This design was run with a modified .lib file in place of the original IHP SG13G2 PDK's. Gate delays, capacitances and power were changed (see the excerpt below), so these are not the results of the original IHP SG13G2. The PDK's .lef, .gds and wire RC files are unchanged.

`config.mk`:
```
export PLATFORM = ihp-sg13g2
export DESIGN_NAME = tick_gen
export DESIGN_NICKNAME = d
export VERILOG_FILES = /design/src/rtl/tick_gen_pkg.sv /design/src/rtl/tick_chan.sv /design/src/rtl/tick_gen.sv
export SDC_FILE = /design/constraint.sdc
export NUM_CORES = 1
export LEC_CHECK = 0
export BUFFER_PORTS_ARGS = -buffer_cell sg13g2_buf_2
export CORE_MARGIN = 22
export CORE_UTILIZATION = 64
export CTS_CLUSTER_SIZE = 8
export DETAILED_ROUTE_END_ITERATION = 7
export LIB_FILES = /design/modified/sg13g2_stdcell_typ_1p20V_25C.lib
export PLACE_DENSITY = 0.91
export SLEW_MARGIN = 10
export SYNTH_ARGS = -nofsm -noshare
export SYNTH_HDL_FRONTEND = slang
export SYNTH_SLANG_ARGS = --single-unit
```
`constraint.sdc`:
```
create_clock -name clk_5M -period 3.86 [get_ports clk_5M]
set_input_delay 0.579 -clock clk_5M [delete_from_list [all_inputs] [get_ports clk_5M]]
set_output_delay 0.579 -clock clk_5M [all_outputs]
set_load 0.05 [all_outputs]
```
`src/rtl/tick_gen_pkg.sv`:
```
`default_nettype none
// ============================================================================
// Module      : tick_gen_pkg
// Description : Shared constants, config-operation encoding and divisor
//               helper functions for the multi-channel tick generator.
// Revision    : 1.0 - initial release
// ============================================================================
package tick_gen_pkg;

  // Game master clock frequency
  localparam int unsigned CLK_HZ   = 5000000;
  // Reset divisor: 4 Hz tick at the 5 MHz game clock
  localparam int unsigned DEF_DIV  = 1250000;
  // Smallest legal divisor; 2 keeps ticks from ever landing back-to-back
  localparam int unsigned MIN_DIV  = 2;
  // Amount removed from a divisor by one speed-up pulse
  localparam int unsigned DEC_STEP = 62500;

  // Per-channel configuration operation decoded from cfg_we / cfg_dec.
  // A write always beats a decrement, so at most one op reaches a channel.
  typedef enum logic [1:0] {
    CFG_NONE  = 2'd0,
    CFG_WRITE = 2'd1,
    CFG_DEC   = 2'd2
  } cfg_op_e;

  // Divisor producing the requested tick rate at the game clock
  function automatic int unsigned hz_to_div(input int unsigned hz);
    return (hz == 0) ? CLK_HZ : (CLK_HZ / hz);
  endfunction

  // Raise a divisor to the floor value if it is below it
  function automatic logic [31:0] clamp_div(input logic [31:0] val,
                                            input logic [31:0] floor_val);
    return (val < floor_val) ? floor_val : val;
  endfunction

  // max(val - step, floor_val) without ever wrapping below zero
  function automatic logic [31:0] sat_dec(input logic [31:0] val,
                                          input logic [31:0] step,
                                          input logic [31:0] floor_val);
    logic [31:0] diff;
    if (val < step) begin
      return floor_val;
    end
    diff = val - step;
    return clamp_div(diff, floor_val);
  endfunction

endpackage : tick_gen_pkg
`default_nettype wire

```
`src/rtl/tick_chan.sv`:
```
`default_nettype none
// ============================================================================
// Module      : tick_chan
// Description : One tick generator channel. A free-running counter wraps
//               every 'active' cycles, issuing a one-cycle tick and toggling
//               a square wave. New divisors land in a shadow register and
//               are promoted to active only at a wrap or a resync.
// Revision    : 1.0 - initial release
// ============================================================================
module tick_chan #(
  parameter int unsigned CNT_W    = 24,
  parameter int unsigned DEF_DIV  = tick_gen_pkg::DEF_DIV,
  parameter int unsigned MIN_DIV  = tick_gen_pkg::MIN_DIV,
  parameter int unsigned DEC_STEP = tick_gen_pkg::DEC_STEP
) (
  input  logic                  clk_5M,
  input  logic                  reset,
  input  logic                  en_i,
  input  logic                  sync_i,
  input  tick_gen_pkg::cfg_op_e op_i,
  input  logic [CNT_W-1:0]      wdata_i,
  output logic                  tick_o,
  output logic                  sq_o,
  output logic [CNT_W-1:0]      active_o
);
  import tick_gen_pkg::*;

  // CNT_W is limited to 32 bits by the 32-bit divisor helpers
  localparam logic [CNT_W-1:0] DEF_VAL = CNT_W'(DEF_DIV);
  localparam logic [CNT_W-1:0] ONE     = CNT_W'(1);

  logic [CNT_W-1:0] cnt_q,    cnt_d;
  logic [CNT_W-1:0] shadow_q, shadow_d;
  logic [CNT_W-1:0] active_q, active_d;
  logic             tick_q,   tick_d;
  logic             sq_q,     sq_d;
  logic             wrap;

  // Last cycle of the current period; cnt never exceeds active-1 because
  // active only changes together with a counter clear
  assign wrap = (cnt_q == (active_q - ONE));

  // Shadow divisor update: clamped write or floored decrement
  always_comb begin
    shadow_d = shadow_q;
    case (op_i)
      CFG_WRITE: shadow_d = CNT_W'(clamp_div(32'(wdata_i), 32'(MIN_DIV)));
      CFG_DEC:   shadow_d = CNT_W'(sat_dec(32'(shadow_q), 32'(DEC_STEP),
                                           32'(MIN_DIV)));
      default:   shadow_d = shadow_q;
    endcase
  end

  // Counter / tick / square-wave next state; resync beats counting.
  // On resync the freshly updated shadow is taken so a same-cycle
  // write or speed-up applies immediately; at a normal wrap the value
  // already sitting in the shadow is promoted.
  always_comb begin
    cnt_d    = cnt_q;
    active_d = active_q;
    sq_d     = sq_q;
    tick_d   = 1'b0;
    if (sync_i) begin
      cnt_d    = '0;
      sq_d     = 1'b0;
      active_d = shadow_d;
    end else if (en_i) begin
      if (wrap) begin
        cnt_d    = '0;
        tick_d   = 1'b1;
        sq_d     = ~sq_q;
        active_d = shadow_q;
      end else begin
        cnt_d = cnt_q + ONE;
      end
    end
  end

  // Channel state registers with synchronous reset to the default rate
  always_ff @(posedge clk_5M) begin
    if (reset) begin
      cnt_q    <= '0;
      shadow_q <= DEF_VAL;
      active_q <= DEF_VAL;
      tick_q   <= 1'b0;
      sq_q     <= 1'b0;
    end else begin
      cnt_q    <= cnt_d;
      shadow_q <= shadow_d;
      active_q <= active_d;
      tick_q   <= tick_d;
      sq_q     <= sq_d;
    end
  end

  assign tick_o   = tick_q;
  assign sq_o     = sq_q;
  assign active_o = active_q;

endmodule : tick_chan
`default_nettype wire

```
`src/rtl/tick_gen.sv`:
```
`default_nettype none
// ============================================================================
// Module      : tick_gen
// Description : Multi-channel programmable tick / square-wave generator for
//               the 5 MHz game clock. Decodes the shared config port into a
//               per-channel operation, fans out run/enable and resync, and
//               packs the active divisors onto div_q (channel 0 in LSBs).
// Revision    : 1.0 - initial release
// ============================================================================
module tick_gen #(
  parameter  int unsigned NUM_CH   = 4,
  parameter  int unsigned CNT_W    = 24,
  parameter  int unsigned DEF_DIV  = tick_gen_pkg::DEF_DIV,
  parameter  int unsigned MIN_DIV  = tick_gen_pkg::MIN_DIV,
  parameter  int unsigned DEC_STEP = tick_gen_pkg::DEC_STEP,
  localparam int unsigned SEL_W    = (NUM_CH > 1) ? $clog2(NUM_CH) : 1
) (
  input  logic                    clk_5M,
  input  logic                    reset,
  input  logic                    run,
  input  logic [NUM_CH-1:0]       ch_en,
  input  logic                    sync,
  input  logic                    cfg_we,
  input  logic [SEL_W-1:0]        cfg_ch,
  input  logic [CNT_W-1:0]        cfg_div,
  input  logic                    cfg_dec,
  output logic [NUM_CH-1:0]       tick,
  output logic [NUM_CH-1:0]       sq,
  output logic [NUM_CH*CNT_W-1:0] div_q
);
  import tick_gen_pkg::*;

  cfg_op_e op_sel;

  // Collapse the two config strobes into one op; a write drops a decrement
  always_comb begin
    op_sel = CFG_NONE;
    if (cfg_we) begin
      op_sel = CFG_WRITE;
    end else if (cfg_dec) begin
      op_sel = CFG_DEC;
    end
  end

  // One channel per tick output. A cfg_ch value with no matching channel
  // hits nothing, so out-of-range writes and decrements vanish.
  for (genvar i = 0; i < NUM_CH; i++) begin : g_ch
    cfg_op_e op_ch;
    logic    hit;

    assign hit   = (cfg_ch == SEL_W'(i));
    assign op_ch = hit ? op_sel : CFG_NONE;

    tick_chan #(
      .CNT_W    (CNT_W),
      .DEF_DIV  (DEF_DIV),
      .MIN_DIV  (MIN_DIV),
      .DEC_STEP (DEC_STEP)
    ) u_chan (
      .clk_5M   (clk_5M),
      .reset    (reset),
      .en_i     (run & ch_en[i]),
      .sync_i   (sync),
      .op_i     (op_ch),
      .wdata_i  (cfg_div),
      .tick_o   (tick[i]),
      .sq_o     (sq[i]),
      .active_o (div_q[i*CNT_W +: CNT_W])
    );
  end : g_ch

endmodule : tick_gen
`default_nettype wire

```
`ihp-sg13g2_excerpts/config.mk`:
```
# Some lines of ihp-sg13g2/config.mk
# The design's config.mk overrides what is set with ?=.
export DONT_USE_CELLS += \
sg13g2_lgcp_1 \
sg13g2_sighold \
sg13g2_slgcp_1 \
sg13g2_dfrbp_2
export MIN_ROUTING_LAYER    ?= Metal2
export MAX_ROUTING_LAYER    ?= Metal5
```
`ihp-sg13g2_excerpts/tech.lef`:
```
# Some lines of ihp-sg13g2/lef/sg13g2_tech.lef
LAYER Metal1
  TYPE ROUTING ;
  DIRECTION HORIZONTAL ;
  PITCH 0.42 ;
  WIDTH 0.16 ;
END Metal1
LAYER Metal2
  TYPE ROUTING ;
  DIRECTION VERTICAL ;
  PITCH 0.48 ;
  WIDTH 0.20 ;
END Metal2
LAYER Metal3
  TYPE ROUTING ;
  DIRECTION HORIZONTAL ;
  PITCH 0.42 ;
  WIDTH 0.20 ;
END Metal3
LAYER Metal4
  TYPE ROUTING ;
  DIRECTION VERTICAL ;
  PITCH 0.48 ;
  WIDTH 0.20 ;
END Metal4
LAYER Metal5
  TYPE ROUTING ;
  DIRECTION HORIZONTAL ;
  PITCH 0.42 ;
  WIDTH 0.20 ;
END Metal5
# Some lines of ihp-sg13g2/lef/sg13g2_stdcell.lef
SITE CoreSite
  CLASS CORE ;
  SIZE 0.48 BY 3.78 ;
END CoreSite
```
`ihp-sg13g2_excerpts/setRC.tcl`:
```
# Some lines of ihp-sg13g2/setRC.tcl
# Resistance in kohm and capacitance in pF, per um of wire. Final timing uses extracted values instead.
set_layer_rc -layer Metal2 -resistance 2.53519E-03 -capacitance 1.69121E-04
set_layer_rc -layer Metal3 -resistance 1.54329E-03 -capacitance 1.82832E-04
set_layer_rc -layer Metal4 -resistance 6.31424E-04 -capacitance 1.66454E-04
set_layer_rc -layer Metal5 -resistance 6.84051E-04 -capacitance 8.57431E-05
set_wire_rc -signal -resistance 2.07259E-03 -capacitance 1.73072E-04
set_wire_rc -clock -resistance 2.48603E-03 -capacitance 1.44812E-04
```
`ihp-sg13g2_excerpts/modified/cells.lib`:
```
/* Modified .lib (not the original IHP SG13G2 values) */
/* An excerpt, not the whole library; the values are the modified ones that the flow read. Cells:
   for some kinds of gate, the type with the most total area after synthesis of run 1. It also
   covers part of the worst setup path after synthesis of run 1. Some of that path's arcs have their
   delay table, with only the index points near the path's slews and loads. Of an arc's conditions,
   only those that set its delay on the path are kept. Further tables are examples, with their first
   few index points only. Everything else is left out. */
/* /design/modified/sg13g2_stdcell_typ_1p20V_25C.lib (modified) */
library (sg13g2_stdcell_typ_1p20V_25C) {
  delay_model : table_lookup;
  capacitive_load_unit (1,pf);
  leakage_power_unit : "1pW";
  time_unit : "1ns";
  voltage_unit : "1V";
  input_threshold_pct_fall : 50;
  input_threshold_pct_rise : 50;
  nom_voltage : 1.2;
  output_threshold_pct_fall : 50;
  output_threshold_pct_rise : 50;
  slew_lower_threshold_pct_fall : 20;
  slew_lower_threshold_pct_rise : 20;
  slew_upper_threshold_pct_fall : 80;
  slew_upper_threshold_pct_rise : 80;
  power_lut_template (POWER_7x7ds1) {
    variable_1 : input_transition_time;
    variable_2 : total_output_net_capacitance;
  }
  lu_table_template (TIMING_DELAY_7x7ds1) {
    variable_1 : input_net_transition;
    variable_2 : total_output_net_capacitance;
  }
  power_lut_template (passive_POWER_7x1ds1) {
    variable_1 : input_transition_time;
  }
  cell (sg13g2_a221oi_1) {
    area : 14.5152;
    cell_leakage_power : 255.727;
    pin (Y) {
      direction : "output";
      function : "!((A1*A2)+(B1*B2)+C1)";
      max_capacitance : 0.3;
      timing () {
        related_pin : "A2";
        timing_sense : negative_unate;
        timing_type : combinational;
        when : "(A1 * B1 * !B2 * !C1)";
        cell_rise (TIMING_DELAY_7x7ds1) {
          index_1 ("0.0186, 0.0966");
          index_2 ("0.001, 0.0234");
          values ( \
            "0.1376, 0.369204", \
            "0.17271, 0.405771" \
          );
        }
      }
    }
    pin (A1) {
      direction : "input";
      capacitance : 0.00296655;
    }
    pin (A2) {
      direction : "input";
      capacitance : 0.00300247;
    }
    pin (B1) {
      direction : "input";
      capacitance : 0.00292453;
    }
    pin (B2) {
      direction : "input";
      capacitance : 0.00302059;
    }
    pin (C1) {
      direction : "input";
      capacitance : 0.0028559;
    }
  }
  cell (sg13g2_and2_1) {
    area : 9.072;
    cell_leakage_power : 225.68;
    pin (X) {
      direction : "output";
      function : "(A*B)";
      max_capacitance : 0.3;
    }
    pin (A) {
      direction : "input";
      capacitance : 0.00274596;
    }
    pin (B) {
      direction : "input";
      capacitance : 0.00273901;
    }
  }
  cell (sg13g2_and4_1) {
    area : 14.5152;
    pin (X) {
      direction : "output";
      function : "(A*B*C*D)";
      max_capacitance : 0.3;
      timing () {
        related_pin : "D";
        timing_sense : positive_unate;
        timing_type : combinational;
        cell_rise (TIMING_DELAY_7x7ds1) {
          index_1 ("0.0966, 0.174, 0.3294");
          index_2 ("0.001, 0.0234, 0.039");
          values ( \
            "0.135771, 0.203187, 0.239961", \
            "0.152399, 0.220662, 0.257427", \
            "0.177963, 0.248421, 0.285832" \
          );
        }
      }
    }
    pin (A) {
      direction : "input";
      capacitance : 0.00255935;
    }
    pin (B) {
      direction : "input";
      capacitance : 0.00269545;
    }
    pin (C) {
      direction : "input";
      capacitance : 0.00269049;
    }
    pin (D) {
      direction : "input";
      capacitance : 0.00269908;
    }
  }
  cell (sg13g2_buf_1) {
    area : 7.2576;
    cell_leakage_power : 180.92;
    pin (X) {
      direction : "output";
      function : "A";
      max_capacitance : 0.3;
      internal_power () {
        related_pin : "A";
        rise_power (POWER_7x7ds1) {
          index_1 ("0.0186, 0.0966");
          index_2 ("0.001, 0.0234");
          values ( \
            "0.00394295, 0.00422585", \
            "0.0037557, 0.00398759" \
          );
        }
      }
    }
    pin (A) {
      direction : "input";
      capacitance : 0.0024671;
    }
  }
  cell (sg13g2_buf_2) {
    area : 9.072;
    pin (X) {
      direction : "output";
      function : "A";
      max_capacitance : 0.6;
      timing () {
        related_pin : "A";
        timing_sense : positive_unate;
        timing_type : combinational;
        cell_rise (TIMING_DELAY_7x7ds1) {
          index_1 ("0.0186, 0.0966");
          index_2 ("0.001, 0.0468");
          values ( \
            "0.045976, 0.103486", \
            "0.0766769, 0.135073" \
          );
        }
      }
    }
    pin (A) {
      direction : "input";
      capacitance : 0.00285499;
    }
  }
  cell (sg13g2_dfrbpq_1) {
    area : 48.9888;
    cell_leakage_power : 1046.56;
    pin (Q) {
      direction : "output";
      function : "IQ";
      max_capacitance : 0.3;
      timing () {
        related_pin : "CLK";
        timing_sense : non_unate;
        timing_type : rising_edge;
        cell_fall (TIMING_DELAY_7x7ds1) {
          index_1 ("0.0186, 0.0966");
          index_2 ("0.0234, 0.039, 0.0648");
          values ( \
            "0.271853, 0.31685, 0.391117", \
            "0.320909, 0.366084, 0.440311" \
          );
        }
      }
    }
    pin (CLK) {
      direction : "input";
      capacitance : 0.00254811;
      internal_power () {
        rise_power (passive_POWER_7x1ds1) {
          index_1 ("0.0186, 0.0966");
          values ( \
            "0.00839557, 0.00810198" \
          );
        }
      }
    }
    pin (D) {
      direction : "input";
      capacitance : 0.00130605;
    }
    pin (RESET_B) {
      direction : "input";
      capacitance : 0.00467973;
    }
    ff (IQ,IQN) {
      clear : "RESET_B'";
      clocked_on : "CLK";
      next_state : "D";
    }
  }
  cell (sg13g2_inv_1) {
    area : 5.4432;
    cell_leakage_power : 98.915;
    pin (Y) {
      direction : "output";
      function : "!(A)";
      max_capacitance : 0.3;
      timing () {
        related_pin : "A";
        timing_sense : negative_unate;
        timing_type : combinational;
        cell_rise (TIMING_DELAY_7x7ds1) {
          index_1 ("0.0186, 0.0966");
          index_2 ("0.001, 0.0234");
          values ( \
            "0.0176856, 0.0730113", \
            "0.0342567, 0.109546" \
          );
        }
      }
    }
    pin (A) {
      direction : "input";
      capacitance : 0.00223661;
    }
  }
  cell (sg13g2_mux2_1) {
    area : 18.144;
    cell_leakage_power : 539.482;
    pin (X) {
      direction : "output";
      function : "(!S*A0)+(S*A1)";
      max_capacitance : 0.3;
      timing () {
        related_pin : "S";
        timing_sense : negative_unate;
        timing_type : combinational;
        when : "(A0 * !A1)";
        cell_fall (TIMING_DELAY_7x7ds1) {
          index_1 ("0.0186, 0.0966, 0.174");
          index_2 ("0.001, 0.0234");
          values ( \
            "0.139993, 0.206731", \
            "0.173712, 0.240377", \
            "0.195199, 0.261745" \
          );
        }
      }
    }
    pin (A0) {
      direction : "input";
      capacitance : 0.00255811;
    }
    pin (A1) {
      direction : "input";
      capacitance : 0.00265384;
    }
    pin (S) {
      direction : "input";
      capacitance : 0.00464629;
    }
  }
  cell (sg13g2_nand2_1) {
    area : 7.2576;
    cell_leakage_power : 132.43;
    pin (Y) {
      direction : "output";
      function : "!(A*B)";
      max_capacitance : 0.3;
    }
    pin (A) {
      direction : "input";
      capacitance : 0.00294365;
    }
    pin (B) {
      direction : "input";
      capacitance : 0.00303768;
    }
  }
  cell (sg13g2_nand3_1) {
    area : 9.072;
    pin (Y) {
      direction : "output";
      function : "!(A*B*C)";
      max_capacitance : 0.3;
      timing () {
        related_pin : "C";
        timing_sense : negative_unate;
        timing_type : combinational;
        cell_fall (TIMING_DELAY_7x7ds1) {
          index_1 ("0.174, 0.3294");
          index_2 ("0.001, 0.0234");
          values ( \
            "0.101887, 0.255187", \
            "0.125714, 0.301338" \
          );
        }
      }
    }
    pin (A) {
      direction : "input";
      capacitance : 0.00293737;
    }
    pin (B) {
      direction : "input";
      capacitance : 0.00306968;
    }
    pin (C) {
      direction : "input";
      capacitance : 0.00303875;
    }
  }
  cell (sg13g2_nor2_1) {
    area : 7.2576;
    cell_leakage_power : 170.822;
    pin (Y) {
      direction : "output";
      function : "!(A+B)";
      max_capacitance : 0.3;
      internal_power () {
        related_pin : "B";
        rise_power (POWER_7x7ds1) {
          index_1 ("0.0186, 0.0966");
          index_2 ("0.001, 0.0234, 0.039");
          values ( \
            "0.00165321, 0.00196243, 0.00196429", \
            "0.00159147, 0.00177497, 0.00180125" \
          );
        }
      }
    }
    pin (A) {
      direction : "input";
      capacitance : 0.0022501;
    }
    pin (B) {
      direction : "input";
      capacitance : 0.0021601;
    }
  }
  cell (sg13g2_nor4_2) {
    area : 21.7728;
    pin (Y) {
      direction : "output";
      function : "!(A+B+C+D)";
      max_capacitance : 0.6;
      timing () {
        related_pin : "B";
        timing_sense : negative_unate;
        timing_type : combinational;
        cell_rise (TIMING_DELAY_7x7ds1) {
          index_1 ("0.0186, 0.0966");
          index_2 ("0.001, 0.0468");
          values ( \
            "0.127682, 0.457451", \
            "0.158126, 0.48949" \
          );
        }
      }
    }
    pin (A) {
      direction : "input";
      capacitance : 0.00426157;
    }
    pin (B) {
      direction : "input";
      capacitance : 0.0042307;
    }
    pin (C) {
      direction : "input";
      capacitance : 0.00419732;
    }
    pin (D) {
      direction : "input";
      capacitance : 0.00409514;
    }
  }
  cell (sg13g2_o21ai_1) {
    area : 9.072;
    cell_leakage_power : 212.755;
    pin (Y) {
      direction : "output";
      function : "!((A1+A2)*B1)";
      max_capacitance : 0.3;
      timing () {
        related_pin : "A1";
        timing_sense : negative_unate;
        timing_type : combinational;
        cell_rise (TIMING_DELAY_7x7ds1) {
          index_1 ("0.0186, 0.0966");
          index_2 ("0.001, 0.0234");
          values ( \
            "0.0888992, 0.297424", \
            "0.126813, 0.340523" \
          );
        }
      }
    }
    pin (A1) {
      direction : "input";
      capacitance : 0.00320297;
    }
    pin (A2) {
      direction : "input";
      capacitance : 0.00317357;
    }
    pin (B1) {
      direction : "input";
      capacitance : 0.00304915;
    }
  }
  cell (sg13g2_or3_1) {
    area : 12.7008;
    cell_leakage_power : 206.05;
    pin (X) {
      direction : "output";
      function : "(A+B+C)";
      max_capacitance : 0.3;
      timing () {
        related_pin : "A";
        timing_sense : positive_unate;
        timing_type : combinational;
        cell_rise (TIMING_DELAY_7x7ds1) {
          index_1 ("0.0186, 0.0966");
          index_2 ("0.001, 0.0234, 0.039");
          values ( \
            "0.0600375, 0.122943, 0.163594", \
            "0.0980611, 0.161334, 0.201947" \
          );
        }
      }
    }
    pin (A) {
      direction : "input";
      capacitance : 0.00241263;
    }
    pin (B) {
      direction : "input";
      capacitance : 0.0023507;
    }
    pin (C) {
      direction : "input";
      capacitance : 0.00223486;
    }
  }
  cell (sg13g2_tiehi) {
    area : 7.2576;
    cell_leakage_power : 90.0025;
    pin (L_HI) {
      direction : "output";
      function : "1";
    }
  }
  cell (sg13g2_xnor2_1) {
    area : 14.5152;
    cell_leakage_power : 352.528;
    pin (Y) {
      direction : "output";
      function : "!(A^B)";
      max_capacitance : 0.3;
      timing () {
        related_pin : "A";
        timing_sense : non_unate;
        timing_type : combinational;
        cell_rise (TIMING_DELAY_7x7ds1) {
          index_1 ("0.0186, 0.0966");
          index_2 ("0.001, 0.0234");
          values ( \
            "0.0484125, 0.165909", \
            "0.0729246, 0.194539" \
          );
        }
      }
    }
    pin (A) {
      direction : "input";
      capacitance : 0.00404769;
    }
    pin (B) {
      direction : "input";
      capacitance : 0.00366358;
    }
  }
}
```
(results with the modified .lib)
After elaboration in Yosys (flattened, before gate mapping)
Cells that the tools add are included.
{"block": "word_totals", "output_inout_bits": 104, "register_bits": 296, "ramBits": 0, "latch_bits": 0, "word_cells": 141, "inputBits": 36, "mem_bits_ro": 0, "mem_count": 0}
{"block": "op_classes", "div_mod_pow": 0, "addsub": 12, "n_reduce_logical": 22, "n_mux": 51, "mul": 0, "shifts": 0, "n_eq_ne": 15, "n_lt_le_gt_ge": 9, "n_bitwise": 12}
{"operator": "$mux W24", "count": 29}
{"operator": "$pmux W24 S2", "count": 4}
{"operator": "$lt A32 B2 Y1 const B", "count": 4}
{"operator": "$sub A24 B16 Y25 const B", "count": 4}
{"operator": "$add A24 B1 Y24 const B", "count": 4}
{"operator": "$eq A24 B24 Y1", "count": 4}
{"operator": "$lt A24 B16 Y1 const B", "count": 4}
{"operator": "$sub A24 B1 Y24 const B", "count": 4}
{"operator": "$lt A24 B2 Y1 const B", "count": 1}
{"operator": "$reduce_and A2 Y1", "count": 8}
{"operator": "$reduce_bool A2 Y1", "count": 8}
{"operator": "$eq A2 B2 Y1 const B", "count": 6}
{"operator": "$mux W1", "count": 12}
{"operator": "$mux W2", "count": 6}
{"operator": "$reduce_or A3 Y1", "count": 4}
{"operator": "$eq A2 B1 Y1 const B", "count": 5}
{"operator": "$not A1 Y1", "count": 8}
{"operator": "$and A1 B1 Y1", "count": 4}
{"operator": "$logic_not A2 Y1", "count": 1}
{"operator": "$reduce_or A2 Y1", "count": 1}

Depth between registers and ports, before layout
Gate-level depths: netlist of run 1.
{"block": "depth", "depth_word": 8, "mapped_depth": 14, "ltp_nobuf": 8}

Cells and area by module
A second synthesis of run 1 with hierarchy kept.
{"block": "hier_totals", "hier_cells": 2729, "hier_area_um2": 39847.7}
{"mod": "tick_chan", "instances": 4, "cells_per_inst": 678, "area_each_um2": 9918.8, "seq_area_each_um2": 3625.2}
{"mod": "tick_gen", "instances": 1, "cells_per_inst": 17, "area_each_um2": 172.4, "seq_area_each_um2": 0.0}

Worst setup path before layout of run 1
Ideal clock, no wire load.
{"block": "synth_path", "path_kind": "flip-flop to flip-flop", "from": "register g_ch[2].u_chan.active_q[12]", "to": "register g_ch[2].u_chan.active_q[10]", "period_less_slack_ps": 2254, "t_arrival_ps": 2098, "setup_time_ps": 156, "n_path_buf": 4, "slack_ps": 1606, "t_required_ps": 3704, "path_stages_with_launch": 13, "path_cell_list": "dfrbpq_1 -> buf_2 -> nor4_1 -> nand3_1 -> buf_1 -> nor4_2 -> mux2_1 -> a221oi_1 -> and4_1 -> buf_2 -> buf_4 -> mux2_1 -> a21o_1"}
{"block": "synth_between", "elab_chain_cells": 4}
{"element": "start, declared", "line_no": "tick_chan.sv:34", "source": "logic [CNT_W-1:0] active_q, active_d;"}
{"element": "start signal, assigned", "line_no": "tick_chan.sv:90", "source": "active_q <= active_d;"}
{"element": "$sub A24 B1 Y24", "line_no": "tick_chan.sv:41", "source": "assign wrap = (cnt_q == (active_q - ONE));"}
{"element": "$eq A24 B24 Y1", "line_no": "tick_chan.sv:41"}
{"element": "$reduce_bool A2 Y1 (no line)"}
{"element": "$reduce_and A2 Y1 (no line)"}
No other way between the ends.
A chain may end at the register's enable or synchronous reset.

Worst setup path in the final report of run 1
{"block": "layout_path", "from": "register g_ch[0].u_chan.active_q[0]", "to": "register g_ch[0].u_chan.active_q[6]"}
{"block": "layout_between", "elab_chain_cells": 4}
{"element": "start, declared", "line_no": "tick_chan.sv:34"}
{"element": "start signal, assigned", "line_no": "tick_chan.sv:90"}
{"element": "$sub A24 B1 Y24", "line_no": "tick_chan.sv:41"}
{"element": "$eq A24 B24 Y1", "line_no": "tick_chan.sv:41"}
{"element": "$reduce_bool A2 Y1 (no line)"}
{"element": "$reduce_and A2 Y1 (no line)"}
No other way between the ends.

Cells and area after synthesis of run 1, for the excerpt's cell types
{"cell_type": "dfrbpq_1", "count": 296, "total_area_um2": 14500.7}
{"cell_type": "buf_1", "count": 295, "total_area_um2": 2141.0}
{"cell_type": "nor2_1", "count": 255, "total_area_um2": 1850.7}
{"cell_type": "xnor2_1", "count": 110, "total_area_um2": 1596.7}
{"cell_type": "mux2_1", "count": 77, "total_area_um2": 1397.1}
{"cell_type": "a221oi_1", "count": 87, "total_area_um2": 1262.8}
{"cell_type": "nand2_1", "count": 149, "total_area_um2": 1081.4}
{"cell_type": "nand3_1", "count": 118, "total_area_um2": 1070.5}
{"cell_type": "o21ai_1", "count": 105, "total_area_um2": 952.6}
{"cell_type": "inv_1", "count": 126, "total_area_um2": 685.8}
{"cell_type": "and2_1", "count": 71, "total_area_um2": 644.1}
{"cell_type": "and4_1", "count": 35, "total_area_um2": 508.0}
{"cell_type": "buf_2", "count": 47, "total_area_um2": 426.4}
{"cell_type": "nor4_2", "count": 18, "total_area_um2": 391.9}
{"cell_type": "or3_1", "count": 30, "total_area_um2": 381.0}
{"cell_type": "tiehi", "count": 1, "total_area_um2": 7.3}
{"cell_type": "other types (21)", "count": 837, "total_area_um2": 9492.4}
{"cell_type": "all cells", "count": 2657, "total_area_um2": 38390.4}

Slew, load and delay along the worst setup path after synthesis of run 1
Ideal clock, no wire load.
{"block": "synth_launch", "path_kind": "flip-flop to flip-flop", "launch_clk_at_ns": 0.0000}
{"cell_type": "dfrbpq_1", "arc": "CLK -> Q", "edge_in_out": "rise -> fall", "input_slew_ns": 0.0000, "load_pF": 0.0528, "cell_delay_ns": 0.3449, "t_out_ns": 0.3449}
{"cell_type": "buf_2", "arc": "A -> X", "edge_in_out": "fall -> fall", "input_slew_ns": 0.2161, "load_pF": 0.0152, "cell_delay_ns": 0.1237, "t_out_ns": 0.4685}
{"cell_type": "nor4_1", "arc": "A -> Y", "edge_in_out": "fall -> rise", "input_slew_ns": 0.0355, "load_pF": 0.0059, "cell_delay_ns": 0.2163, "t_out_ns": 0.6849}
{"cell_type": "nand3_1", "arc": "C -> Y", "edge_in_out": "rise -> fall", "input_slew_ns": 0.2252, "load_pF": 0.0024, "cell_delay_ns": 0.1200, "t_out_ns": 0.8049}
{"cell_type": "buf_1", "arc": "A -> X", "edge_in_out": "fall -> fall", "input_slew_ns": 0.0735, "load_pF": 0.0110, "cell_delay_ns": 0.0828, "t_out_ns": 0.8876}
{"cell_type": "nor4_2", "arc": "B -> Y", "edge_in_out": "fall -> rise", "input_slew_ns": 0.0368, "load_pF": 0.0094, "cell_delay_ns": 0.1952, "t_out_ns": 1.0828}
{"cell_type": "mux2_1", "arc": "S -> X", "edge_in_out": "rise -> fall", "input_slew_ns": 0.1688, "load_pF": 0.0059, "cell_delay_ns": 0.2082, "t_out_ns": 1.2910}
{"cell_type": "a221oi_1", "arc": "A2 -> Y", "edge_in_out": "fall -> rise", "input_slew_ns": 0.0445, "load_pF": 0.0059, "cell_delay_ns": 0.2005, "t_out_ns": 1.4915}
{"cell_type": "and4_1", "arc": "D -> X", "edge_in_out": "rise -> rise", "input_slew_ns": 0.1663, "load_pF": 0.0029, "cell_delay_ns": 0.1565, "t_out_ns": 1.6480}
{"cell_type": "buf_2", "arc": "A -> X", "edge_in_out": "rise -> rise", "input_slew_ns": 0.0326, "load_pF": 0.0131, "cell_delay_ns": 0.0667, "t_out_ns": 1.7148}
{"cell_type": "buf_4", "arc": "A -> X", "edge_in_out": "rise -> rise", "input_slew_ns": 0.0320, "load_pF": 0.0465, "cell_delay_ns": 0.0945, "t_out_ns": 1.8092}
{"cell_type": "mux2_1", "arc": "S -> X", "edge_in_out": "rise -> fall", "input_slew_ns": 0.0513, "load_pF": 0.0028, "cell_delay_ns": 0.1594, "t_out_ns": 1.9686}
{"cell_type": "a21o_1", "arc": "A2 -> X", "edge_in_out": "fall -> fall", "input_slew_ns": 0.0438, "load_pF": 0.0013, "cell_delay_ns": 0.1294, "t_out_ns": 2.0980}
{"block": "synth_capture", "t_arrival_ns": 2.0980, "t_required_ns": 3.7038, "slack_ns": 1.6057}

(results with the modified .lib)
==> summary.txt, run 1 <==
Outcome
  • Status: finished, final reports clean

Global route
  • Initial antenna violation count: 0
  • Vias in the first global route: 19.0k
  • GRT overflow: 0
  • Largest net degree at the start of global routing: 9
  • First-pass GRT wire length: 135000 microns
  • Tot GR Track Use: 13.4%

Synth
  • Sequential share of the synthesized area: 37.8%
  • Yosys cell types: 37
  • Yosys warning count: 1
  • #FFs+latches synth: 296
  • Main flop type after synthesis: dfrbpq_1
  • Post-Synthesis Cells: 2657
  • Avg Inst Size Synth: 14.4 sq um
  • Post-Syn Area: 38400 sq um

Floorplan
  • Placement Rows: 64
  • Die extent in y: 289 microns
  • Tap cells: 0
  • CORE AREA: 59200 sq um
  • Die area: 83500 sq um
  • Initial Util: 64.8%
  • Die Span X: 289 microns
  • I/O pin count: 140

Job
  • Max-cap violations: 0

Layout
  • Fillcell total: 2689
  • Share of cells above drive strength 1: 7.78%
  • Ant. Diodes: 0
  • Area Growth Syn to Fin: 8.30%
  • Nets: 2941
  • Register area: 14500 sq um
  • Area of the multi-input gates: 19900 sq um
  • Core Util, Final: 70.2%
  • Most frequent cells in the layout: 296 x dfrbpq_1, 296 x tiehi, 255 x nor2_1

Clock network
  • Post_cts resized: 0
  • Clock Latency Late Sink: 250 ps
  • Root buffer cell: buf_8
  • Clock transition at path regs: 20 ps
  • H-tree level count: 3
  • Sink count of the clock tree: 296
  • CTS tree: built
  • Cts hold-fix bufs: 0
  • CTS Buf Count: 46
  • Longest Clk Path Bufs: 3
  • Setup Buffers After CTS: 0

STA
  • # setup viols final: 0
  • Fin crit share: 86.6%
  • Clk_skew: 6.83 ps
  • Unrepaired setup endpoints after global routing: false
  • Fin Setup TNS: 0 ps
  • Slew Limit Fails: 0
  • Max Fclk: 299 MHz
  • Final hold viol count: 0
  • Fin crit period: 3340 ps
  • Max-fanout violation count: 0
  • Worst rel slew slack: 61.8%
  • Worst Max-Slew Pin Slew: 958 ps

Worst setup path
  • Arr. time, crit path: 3410 ps
  • Worst path depth: 10
  • Critical path buffers and inverters: 2
  • Cell Chain, Critical Path: nor4_1 > nand4_1 > mux2_1 > mux2_1 > or4_1 > nor4_2 > buf_1 > buf_1 > mux2_1 > a22oi_1
  • Most frequent CP cell: mux2_1
  • Cell family with most CP delay: simple AND/OR/NAND/NOR gates
  • WS Path Type: reg2reg
  • CP max stage cell: nor4_1
  • Startpoint types: register
  • Critical Path Max Stage Delay: 820 ps
  • Type of destination of the critical path: register
  • R2R cell count: 10
  • Worst Path Required: 3930 ps
  • Crit path max fanout: 8

Power
  • Static Leak: 2220 nW
  • Sequential power share: 54.9%
  • Switch Pwr: 1.47 mW
  • Pint: 4.52 mW
  • Sw frac: 24.5%
  • Clock power frac: 34.8%
  • Combinational group share of total power: 10.3%
  • PD cells: 144 nW/um^2
  • VDD IR-drop max: 3.36 mV

Drt
  • Antenna Nets Post-Route: 0
  • Starting DRT DRC Count: 2180
  • DR DRC count: 0
  • Drt total wl: 88400 microns
  • Vias: 20.2k
  • WL per Instance: 30.4 microns
  • Avg Vias per Cell: 6.95
  • 1st-pass router iterations: 5

Placement
  • PortBufs: 139
  • DP HPWL: 68700 microns
  • GP Congestion: 0.537

Min path
  • Hold Path Depth: 2
  • Hold WC Path Type: reg2reg
[worst paths after layout]
kind | startpoint | to | slack [ps]
worst max-delay path | g_ch[0].u_chan.active_o[0]$_SDFFE_PP0P_ | g_ch[0].u_chan.active_o[6]$_SDFFE_PP1P_ | 520
worst min-delay path | g_ch[2].u_chan.shadow_q[0]$_SDFF_PP0_ | g_ch[2].u_chan.shadow_q[0]$_SDFF_PP0_ | 390
worst max register to register | g_ch[0].u_chan.active_o[0]$_SDFFE_PP0P_ | g_ch[0].u_chan.active_o[6]$_SDFFE_PP1P_ | 520
worst min register to register | g_ch[2].u_chan.shadow_q[0]$_SDFF_PP0_ | g_ch[2].u_chan.shadow_q[0]$_SDFF_PP0_ | 390
[cell families (layout without fill, tap and decap cells)]
kind of cell	after synthesis	in the layout	share of synthesized area, %
simple gates	1122	1122	27.7
buf+inv	509	463	10.4
compound gates	462	462	13.2
flops	296	296	37.8
xor+xnor	189	189	7.15
mux	78	78	3.74
other cells	1	296	0.0189
[worst register-to-register path: stages (launching register included)]
cell and delay, ps:
dfrbpq_1 300, nor4_1 830, nand4_1 350, mux2_1 190, mux2_1 140, or4_1 210, nor4_2 470, buf_1 220
buf_1 150, mux2_1 190, a22oi_1 110
[cells in the mapped netlist (66+ instances only)]
cell        n  area, sq um
a221oi_1   87         1260
nand4_1    66          719
nor3_1    128         1160
xnor2_1   110         1600
a21oi_1   129         1170
mux2_1     77         1400
nand2_1   149         1080
o21ai_1   105          953
nand3_1   118         1070
buf_1     295         2140
a21o_1     75          953
dfrbpq_1  296        14500
xor2_1     79         1150
and2_1     71          644
nor2_1    255         1850
inv_1     126          686
[flip-flops by register name, indices dropped and copies added (netlist names)]
name,count
g_ch.u_chan.active_o,96
g_ch.u_chan.cnt_q,96
g_ch.u_chan.shadow_q,96
g_ch.u_chan.sq_o,4
g_ch.u_chan.tick_o,4
[layout make-up]
cell class | count | share of cell area [%]
sequential | 296 | 34.9
tie | 296 | 5.17
multi-input combinational | 1851 | 47.8
timing repair buffer | 288 | 5.63
clock buffer | 49 | 4.87
inverter | 126 | 1.65
[per-layer routing]
layer   vias to the layer above  GRT usage [%]  routed length [microns]
Metal1                     9579              -                        -
Metal2                     9223           34.2                    42200
Metal3                     1360           20.0                    37300
Metal4                       46           1.24                     8630
Metal5                        -              0                      320
[power by group through the flow]
stage                     sequential (mW)  clock (mW)  combinational, mW
after detailed placement             3.31           0              0.590
after floorplan                      3.32           0              0.390
final                                3.29        2.09              0.615
after global placement               3.30           0              0.568
after global routing                 3.30        2.18              0.670
after CTS                            3.29        2.08              0.596
[per-stage QoR]
stage                     total power [mW]  cell area, sq um  hold slack [ps]  instances  setup slack (ps)
final                                 5.99             41600              393       2906               518
after global routing                  6.15             41600              412       2906               360
after CTS                             5.96             41600              384       2906               621
after detailed placement              3.89             39600              379       2857               625
after global placement                3.87             39600              363       2857               938
after floorplan                       3.71             40500              345       2952              1610
Power figures use the tool's default switching activity.
==> run 2: changes to the inputs <==
--- a/config.mk
+++ b/config.mk
@@ -7,11 +7,11 @@
 export LEC_CHECK = 0
 export BUFFER_PORTS_ARGS = -buffer_cell sg13g2_buf_2
 export CORE_MARGIN = 22
-export CORE_UTILIZATION = 64
+export CORE_UTILIZATION = 50
 export CTS_CLUSTER_SIZE = 8
 export DETAILED_ROUTE_END_ITERATION = 7
 export LIB_FILES = /design/modified/sg13g2_stdcell_typ_1p20V_25C.lib
-export PLACE_DENSITY = 0.91
+export PLACE_DENSITY = 0.75
 export SLEW_MARGIN = 10
 export SYNTH_ARGS = -nofsm -noshare
 export SYNTH_HDL_FRONTEND = slang
(results with the modified .lib)
==> run 2 against run 1 <==
  * Cell area about the same
  * First-iteration DRC count decreased by 44%
  * Setup slack improved by 330 ps
  * Clock power about the same
  * Non-clock buffer count decreased by 1
  * Hold slack got worse by 18 ps
  * Cell count about the same
  * Combinational power about the same
  * Wire length decreased by 0.16%
  * Critical path type unchanged
  * Largest cell class unchanged
  * Largest power group unchanged
  * Highest routed layer unchanged
==> summary.txt, run 2 (synthesis results as in run 1) <==
Drt
  • Starting DRT DRC Count: 1214 (-44%)
  • Avg Vias per Cell: 6.70 (-3.7%)
  • Drt total wl: 88300 microns (-0.16%)
  • DR DRC count: 0 (unchanged)
  • WL per Instance: 30.4 microns (-0.12%)
  • Antenna Nets Post-Route: 0 (unchanged)
  • Vias: 19.5k (-3.7%)
  • 1st-pass router iterations: 5 (unchanged)

Floorplan
  • CORE AREA: 76400 sq um (+29%)
  • Initial Util: 50.2% (-15 points)
  • Die Span X: 321 microns (+11%)
  • Die area: 103000 sq um (+24%)
  • Tap cells: 0 (unchanged)
  • I/O pin count: 140 (unchanged)
  • Die extent in y: 321 microns (+11%)
  • Placement Rows: 73 (+14%)

Global route
  • Largest net degree at the start of global routing: 9 (unchanged)
  • First-pass GRT wire length: 134000 microns (-1.2%)
  • GRT overflow: 0 (unchanged)
  • Tot GR Track Use: 10.9% (-2.5 points)
  • Initial antenna violation count: 0 (unchanged)
  • Vias in the first global route: 18.8k (-1.2%)

Placement
  • GP Congestion: 0.529 (-1.7%)
  • DP HPWL: 70100 microns (+2.1%)
  • Dpl cells: 2856 (-0.035%)
  • PortBufs: 139 (unchanged)

Layout
  • Area Growth Syn to Fin: 8.28% (about the same)
  • Fillcell total: 4274 (+59%)
  • Most frequent cells in the layout: 296 x dfrbpq_1, 296 x tiehi, 255 x nor2_1
  • Post-route insts no fill: 2905 (-0.034%)
  • Share of cells above drive strength 1: 7.81% (+0.037 points)
  • Nets: 2940 (-0.034%)
  • Ant. Diodes: 0 (unchanged)

Worst setup path
  • Cell Chain, Critical Path: nor4_2 > nand3_1 > nor4_2 > a22oi_1 > a221oi_1 > and4_1 > buf_1 > buf_1 > buf_1 > mux2_1 > a21o_1
  • WS Path Type: reg2reg
  • Worst Path Required: 3970 ps (+40 ps)
  • Critical Path Max Stage Delay: 420 ps (-400 ps)
  • Crit path max fanout: 8 (unchanged)
  • Arr. time, crit path: 3120 ps (-290 ps)
  • CP max stage cell: nor4_2
  • Type of destination of the critical path: register
  • Most frequent CP cell: buf_1
  • Startpoint types: register

Clock network
  • Setup Buffers After CTS: 0 (unchanged)
  • Root buffer cell: buf_8
  • Clock Latency Late Sink: 260 ps (about the same)
  • Longest Clk Path Bufs: 3 (unchanged)
  • CTS tree: built
  • CTS Buf Count: 46 (unchanged)
  • H-tree level count: 3 (unchanged)
  • Sink count of the clock tree: 296 (unchanged)
  • Cts hold-fix bufs: 0 (unchanged)
  • Post_cts resized: 0 (unchanged)
  • Clock transition at path regs: 20 ps (about the same)

Power
  • PD cells: 144 nW/um^2 (-0.18%)
  • Combinational group share of total power: 10.2% (about the same)
  • Static Leak: 3800 nW (+71%)
  • Sequential power share: 55.0% (about the same)
  • Pint: 4.52 mW (about the same)
  • Sw frac: 24.3% (-0.17 points)
  • Switch Pwr: 1.45 mW (-0.88%)
  • Total power: 5.98 mW (-0.19%)
  • VDD IR-drop max: 2.58 mV (-23%)
  • Clock power frac: 34.8% (about the same)

STA
  • Max-fanout violation count: 0 (unchanged)
  • Worst Max-Slew Pin Slew: 728 ps (-230 ps)
  • Max Fclk: 332 MHz (+11%)
  • Final hold viol count: 0 (unchanged)
  • Fin crit share: 78.1% (-8.5 points)
  • Fin crit period: 3010 ps (-327 ps)
  • Slew Limit Fails: 0 (unchanged)
  • Unrepaired setup endpoints after global routing: false
  • Clk_skew: 5.38 ps (-1.46 ps)
  • Worst rel slew slack: 71.0% (+9.2 points)
  • # setup viols final: 0 (unchanged)
  • Fin Setup TNS: 0 ps (unchanged)

Outcome
  • Status: finished, final reports clean

Min path
  • Hold WC Path Type: reg2reg

Job
  • Max-cap violations: 0 (unchanged)
[run 2: worst paths after layout]
| kind | from | to | slack, ps | cells past startpoint |
|---|---|---|---|---|
| max | g_ch[3].u_chan.active_o[0]$_SDFFE_PP0P_ | g_ch[3].u_chan.active_o[10]$_SDFFE_PP0P_ | 850 | 11 |
| max reg2reg | g_ch[3].u_chan.active_o[0]$_SDFFE_PP0P_ | g_ch[3].u_chan.active_o[10]$_SDFFE_PP0P_ | 850 | 11 |
| min reg2reg | g_ch[2].u_chan.sq_o$_SDFFE_PP0P_ | g_ch[2].u_chan.sq_o$_SDFFE_PP0P_ | 380 | 2 |
| min | g_ch[2].u_chan.sq_o$_SDFFE_PP0P_ | g_ch[2].u_chan.sq_o$_SDFFE_PP0P_ | 380 | 2 |
[run 2: metrics by stage]
stage / cell area, sq um / setup WS [ps] / hold WS (ps) / utilization, %
CTS: 41600 / 891 / 382 / 54.4
global placement: 39500 / 1100 / 371 / 51.7
global route: 41600 / 703 / 409 / 54.4
detailed placement: 39500 / 903 / 372 / 51.7
finish: 41600 / 845 / 376 / 54.4
floorplan: 40500 / 1610 / 345 / -
[run 2: final cells by class]
| type | instances | area, sq um | area share [%] |
|---|---|---|---|
| multi-input cells | 1851 | 19900 | 47.8 |
| flip-flops and latches | 296 | 14500 | 34.9 |
| repair buffers | 287 | 2340 | 5.62 |
| tie cells | 296 | 2150 | 5.17 |
| clock buffers | 49 | 2030 | 4.87 |
| inverters | 126 | 686 | 1.65 |
[run 2: power groups by stage]
stage / Sequential (mW) / Clock, mW / Combinational, mW
3_3_place_gp: 3.30 / 0 / 0.586
4_1_cts: 3.29 / 2.10 / 0.599
3_5_place_dp: 3.30 / 0 / 0.596
6_report: 3.29 / 2.08 / 0.612
5_1_grt: 3.30 / 2.21 / 0.671
2_1_floorplan: 3.32 / 0 / 0.390
[run 2: critical path: cells and delay by family (launching register included)]
| family | cells | cell delay (ps) |
|---|---|---|
| compound gates | 3 | 580 |
| simple gates | 4 | 1310 |
| flops | 1 | 310 |
| mux | 1 | 200 |
| buf+inv | 3 | 460 |
[run 2: routing by layer]
layer / track usage (%) / wire [microns] / up-vias
Metal4: 0.790 / 6250 / 24
Metal3: 17.7 / 39500 / 919
Metal2: 26.2 / 42300 / 8945
Metal1: - / - / 9575
Metal5: 0 / 185 / -
==> run 3: changes to the inputs <==
==> constraint.sdc (replaced) <==
create_clock -name clk_5M -period 3 [get_ports clk_5M]
set_input_delay 0.45 -clock clk_5M [delete_from_list [all_inputs] [get_ports clk_5M]]
set_output_delay 0.45 -clock clk_5M [all_outputs]
set_load 0.05 [all_outputs]
(results with the modified .lib)
==> run 3 against run 2 <==
  * Register-to-register slack worse by 610 ps
  * Wire length grew 1.6%
  * Via count rose by 0.69%
  * Critical path type unchanged
  * Critical endpoint is now g_ch[3].u_chan.active_o[8]$_SDFFE_PP0P_
==> summary.txt, run 3 (synthesis results as in run 1) <==
Clock network
  • CTS tree: built
  • Post_cts resized: 0 (unchanged)
  • Cts hold-fix bufs: 0 (unchanged)
  • Clock Latency Late Sink: 260 ps (about the same)
  • Sink count of the clock tree: 296 (unchanged)
  • Longest Clk Path Bufs: 3 (unchanged)
  • Setup Buffers After CTS: 0 (unchanged)
  • CTS Buf Count: 46 (unchanged)
  • H-tree level count: 3 (unchanged)
  • Clock transition at path regs: 20 ps (about the same)
  • Root buffer cell: buf_8

Worst setup path
  • Crit path max fanout: 8 (unchanged)
  • Worst Path Required: 3110 ps (-860 ps)
  • Arr. time, crit path: 2870 ps (-250 ps)
  • WS Path Type: reg2reg
  • Startpoint types: register
  • R2R cell count: 9 (-2)
  • Type of destination of the critical path: register

Layout
  • Nets: 2954 (+0.48%)
  • Area Growth Syn to Fin: 8.56%
  • Share of cells above drive strength 1: 7.88% (+0.065 points)
  • Ant. Diodes: 0 (unchanged)
  • Most frequent cells in the layout: 296 x dfrbpq_1, 296 x tiehi, 255 x nor2_1
  • Core Util, Final: 54.5% (+0.14 points)

Power
  • Sequential power share: 54.7% (-0.3 points)
  • PD cells: 185 nW/um^2 (+29%)
  • Total power: 7.73 mW (+29%)
  • Pint: 5.82 mW (+29%)
  • Clock power frac: 35.0% (+0.2 points)
  • Sw frac: 24.7% (+0.36 points)
  • Static Leak: 3770 nW (-0.75%)
  • Combinational group share of total power: 10.2% (about the same)
  • VDD IR-drop max: 3.28 mV (+27%)
  • Switch Pwr: 1.91 mW (+31%)

Placement
  • PortBufs: 139 (unchanged)
  • GP Congestion: 0.529 (+0.13%)
  • DP HPWL: 71500 microns (+2.0%)

STA
  • Max-fanout violation count: 0 (unchanged)
  • Fin crit share: 92.2% (+14 points)
  • Worst Max-Slew Pin Slew: 528 ps (-200 ps)
  • Final hold viol count: 0 (unchanged)
  • Clk_skew: 7.31 ps (+1.93 ps)
  • Fin crit period: 2770 ps (-247 ps)
  • Slew Limit Fails: 0 (unchanged)
  • Hold_ws: 384 ps (+8.43 ps)
  • Unrepaired setup endpoints after global routing: false
  • Max Fclk: 361 MHz (+8.9%)
  • # setup viols final: 0 (unchanged)
  • Worst rel slew slack: 79.0% (+8.0 points)
  • Fin Setup TNS: 0 ps (unchanged)

Drt
  • DR top layer: Metal5
  • Antenna Nets Post-Route: 0 (unchanged)
  • Metal4 wire length: 6640 microns (+6.2%)
  • Starting DRT DRC Count: 1475 (+21%)
  • DR DRC count: 0 (unchanged)
  • Metal3 routed WL: 39900 microns (+1.0%)
  • Drt total wl: 89700 microns (+1.6%)
  • WL per Instance: 30.7 microns (+1.1%)
  • Vias: 19.6k (+0.69%)
  • Metal2 Wirelength: 42800 microns (+1.1%)
  • Avg Vias per Cell: 6.71 (+0.21%)
  • 1st-pass router iterations: 5 (unchanged)

Min path
  • Hold WC Path Type: reg2reg
  • Hold Path Depth: 2 (unchanged)

Global route
  • First-pass GRT wire length: 136000 microns (+1.8%)
  • Vias in the first global route: 18.9k (+0.54%)
  • Initial antenna violation count: 0 (unchanged)
  • Tot GR Track Use: 11.1% (+0.17 points)
  • GRT overflow: 0 (unchanged)
  • Largest net degree at the start of global routing: 9 (unchanged)

Floorplan
  • Die extent in y: 321 microns (unchanged)
  • I/O pin count: 140 (unchanged)
  • Tap cells: 0 (unchanged)
  • CORE AREA: 76400 sq um (unchanged)
  • Die area: 103000 sq um (unchanged)
  • Initial Util: 50.2% (unchanged)
  • Placement Rows: 73 (unchanged)
  • Die Span X: 321 microns (unchanged)

Job
  • Max-cap violations: 0 (unchanged)

Outcome
  • Status: finished, final reports clean
==> run 3: cell types whose count changed in the layout (fill, tap and decap cells not counted), sizes merged <==
cell and delta:
buf +14
==> run 3: path summary, 6_finish.rpt <==
check                                                          endpoint  slack (ps)                                    start
worst max register to register  g_ch[3].u_chan.active_o[8]$_SDFFE_PP0P_         230  g_ch[3].u_chan.active_o[0]$_SDFFE_PP0P_
worst min-delay path              g_ch[2].u_chan.shadow_q[0]$_SDFF_PP0_         380    g_ch[2].u_chan.shadow_q[0]$_SDFF_PP0_
worst max-delay path            g_ch[3].u_chan.active_o[8]$_SDFFE_PP0P_         230  g_ch[3].u_chan.active_o[0]$_SDFFE_PP0P_
worst min register to register    g_ch[2].u_chan.shadow_q[0]$_SDFF_PP0_         380    g_ch[2].u_chan.shadow_q[0]$_SDFF_PP0_
==> run 3: layout make-up <==
cell class | instances | area [sq um]
Clock buffer | 49 | 2030
Fill cell | 4327 | 34700
Inverter | 126 | 686
Multi-Input combinational cell | 1851 | 19900
Sequential cell | 296 | 14500
Tie cell | 296 | 2150
Timing Repair Buffer | 301 | 2440
==> run 3: critical path: stages (launching register included) <==
cell	delay, ps
dfrbpq_1	310
nor4_2	410
nand3_1	400
nor4_2	260
a22oi_1	170
a221oi_1	260
and4_1	260
buf_1	200
mux2_1	210
a21o_1	140
==> run 3: power by group through the flow <==
| stage | clock network (mW) | registers (mW) | logic (mW) |
|---|---|---|---|
| after floorplan | 0 | 4.28 | 0.502 |
| after global placement | 0 | 4.25 | 0.757 |
| after detailed placement | 0 | 4.25 | 0.773 |
| after CTS | 2.73 | 4.23 | 0.778 |
| after global routing | 2.87 | 4.24 | 0.871 |
| final | 2.71 | 4.23 | 0.792 |
==> run 3: metal layers <==
metal,vias up,track usage [%]
Metal3,1009,17.7
Metal1,9603,-
Metal4,29,0.886
Metal2,8957,26.8
Metal5,-,0.0663
==> run 3: metrics by stage <==
| step | area, sq um | setup WS, ps | instances |
|---|---|---|---|
| floorplan | 40500 | 746 | 2952 |
| global placement | 39700 | 510 | 2870 |
| detailed placement | 39700 | 353 | 2870 |
| CTS | 41700 | 337 | 2919 |
| global route | 41700 | 89.0 | 2919 |
| finish | 41700 | 233 | 2919 |
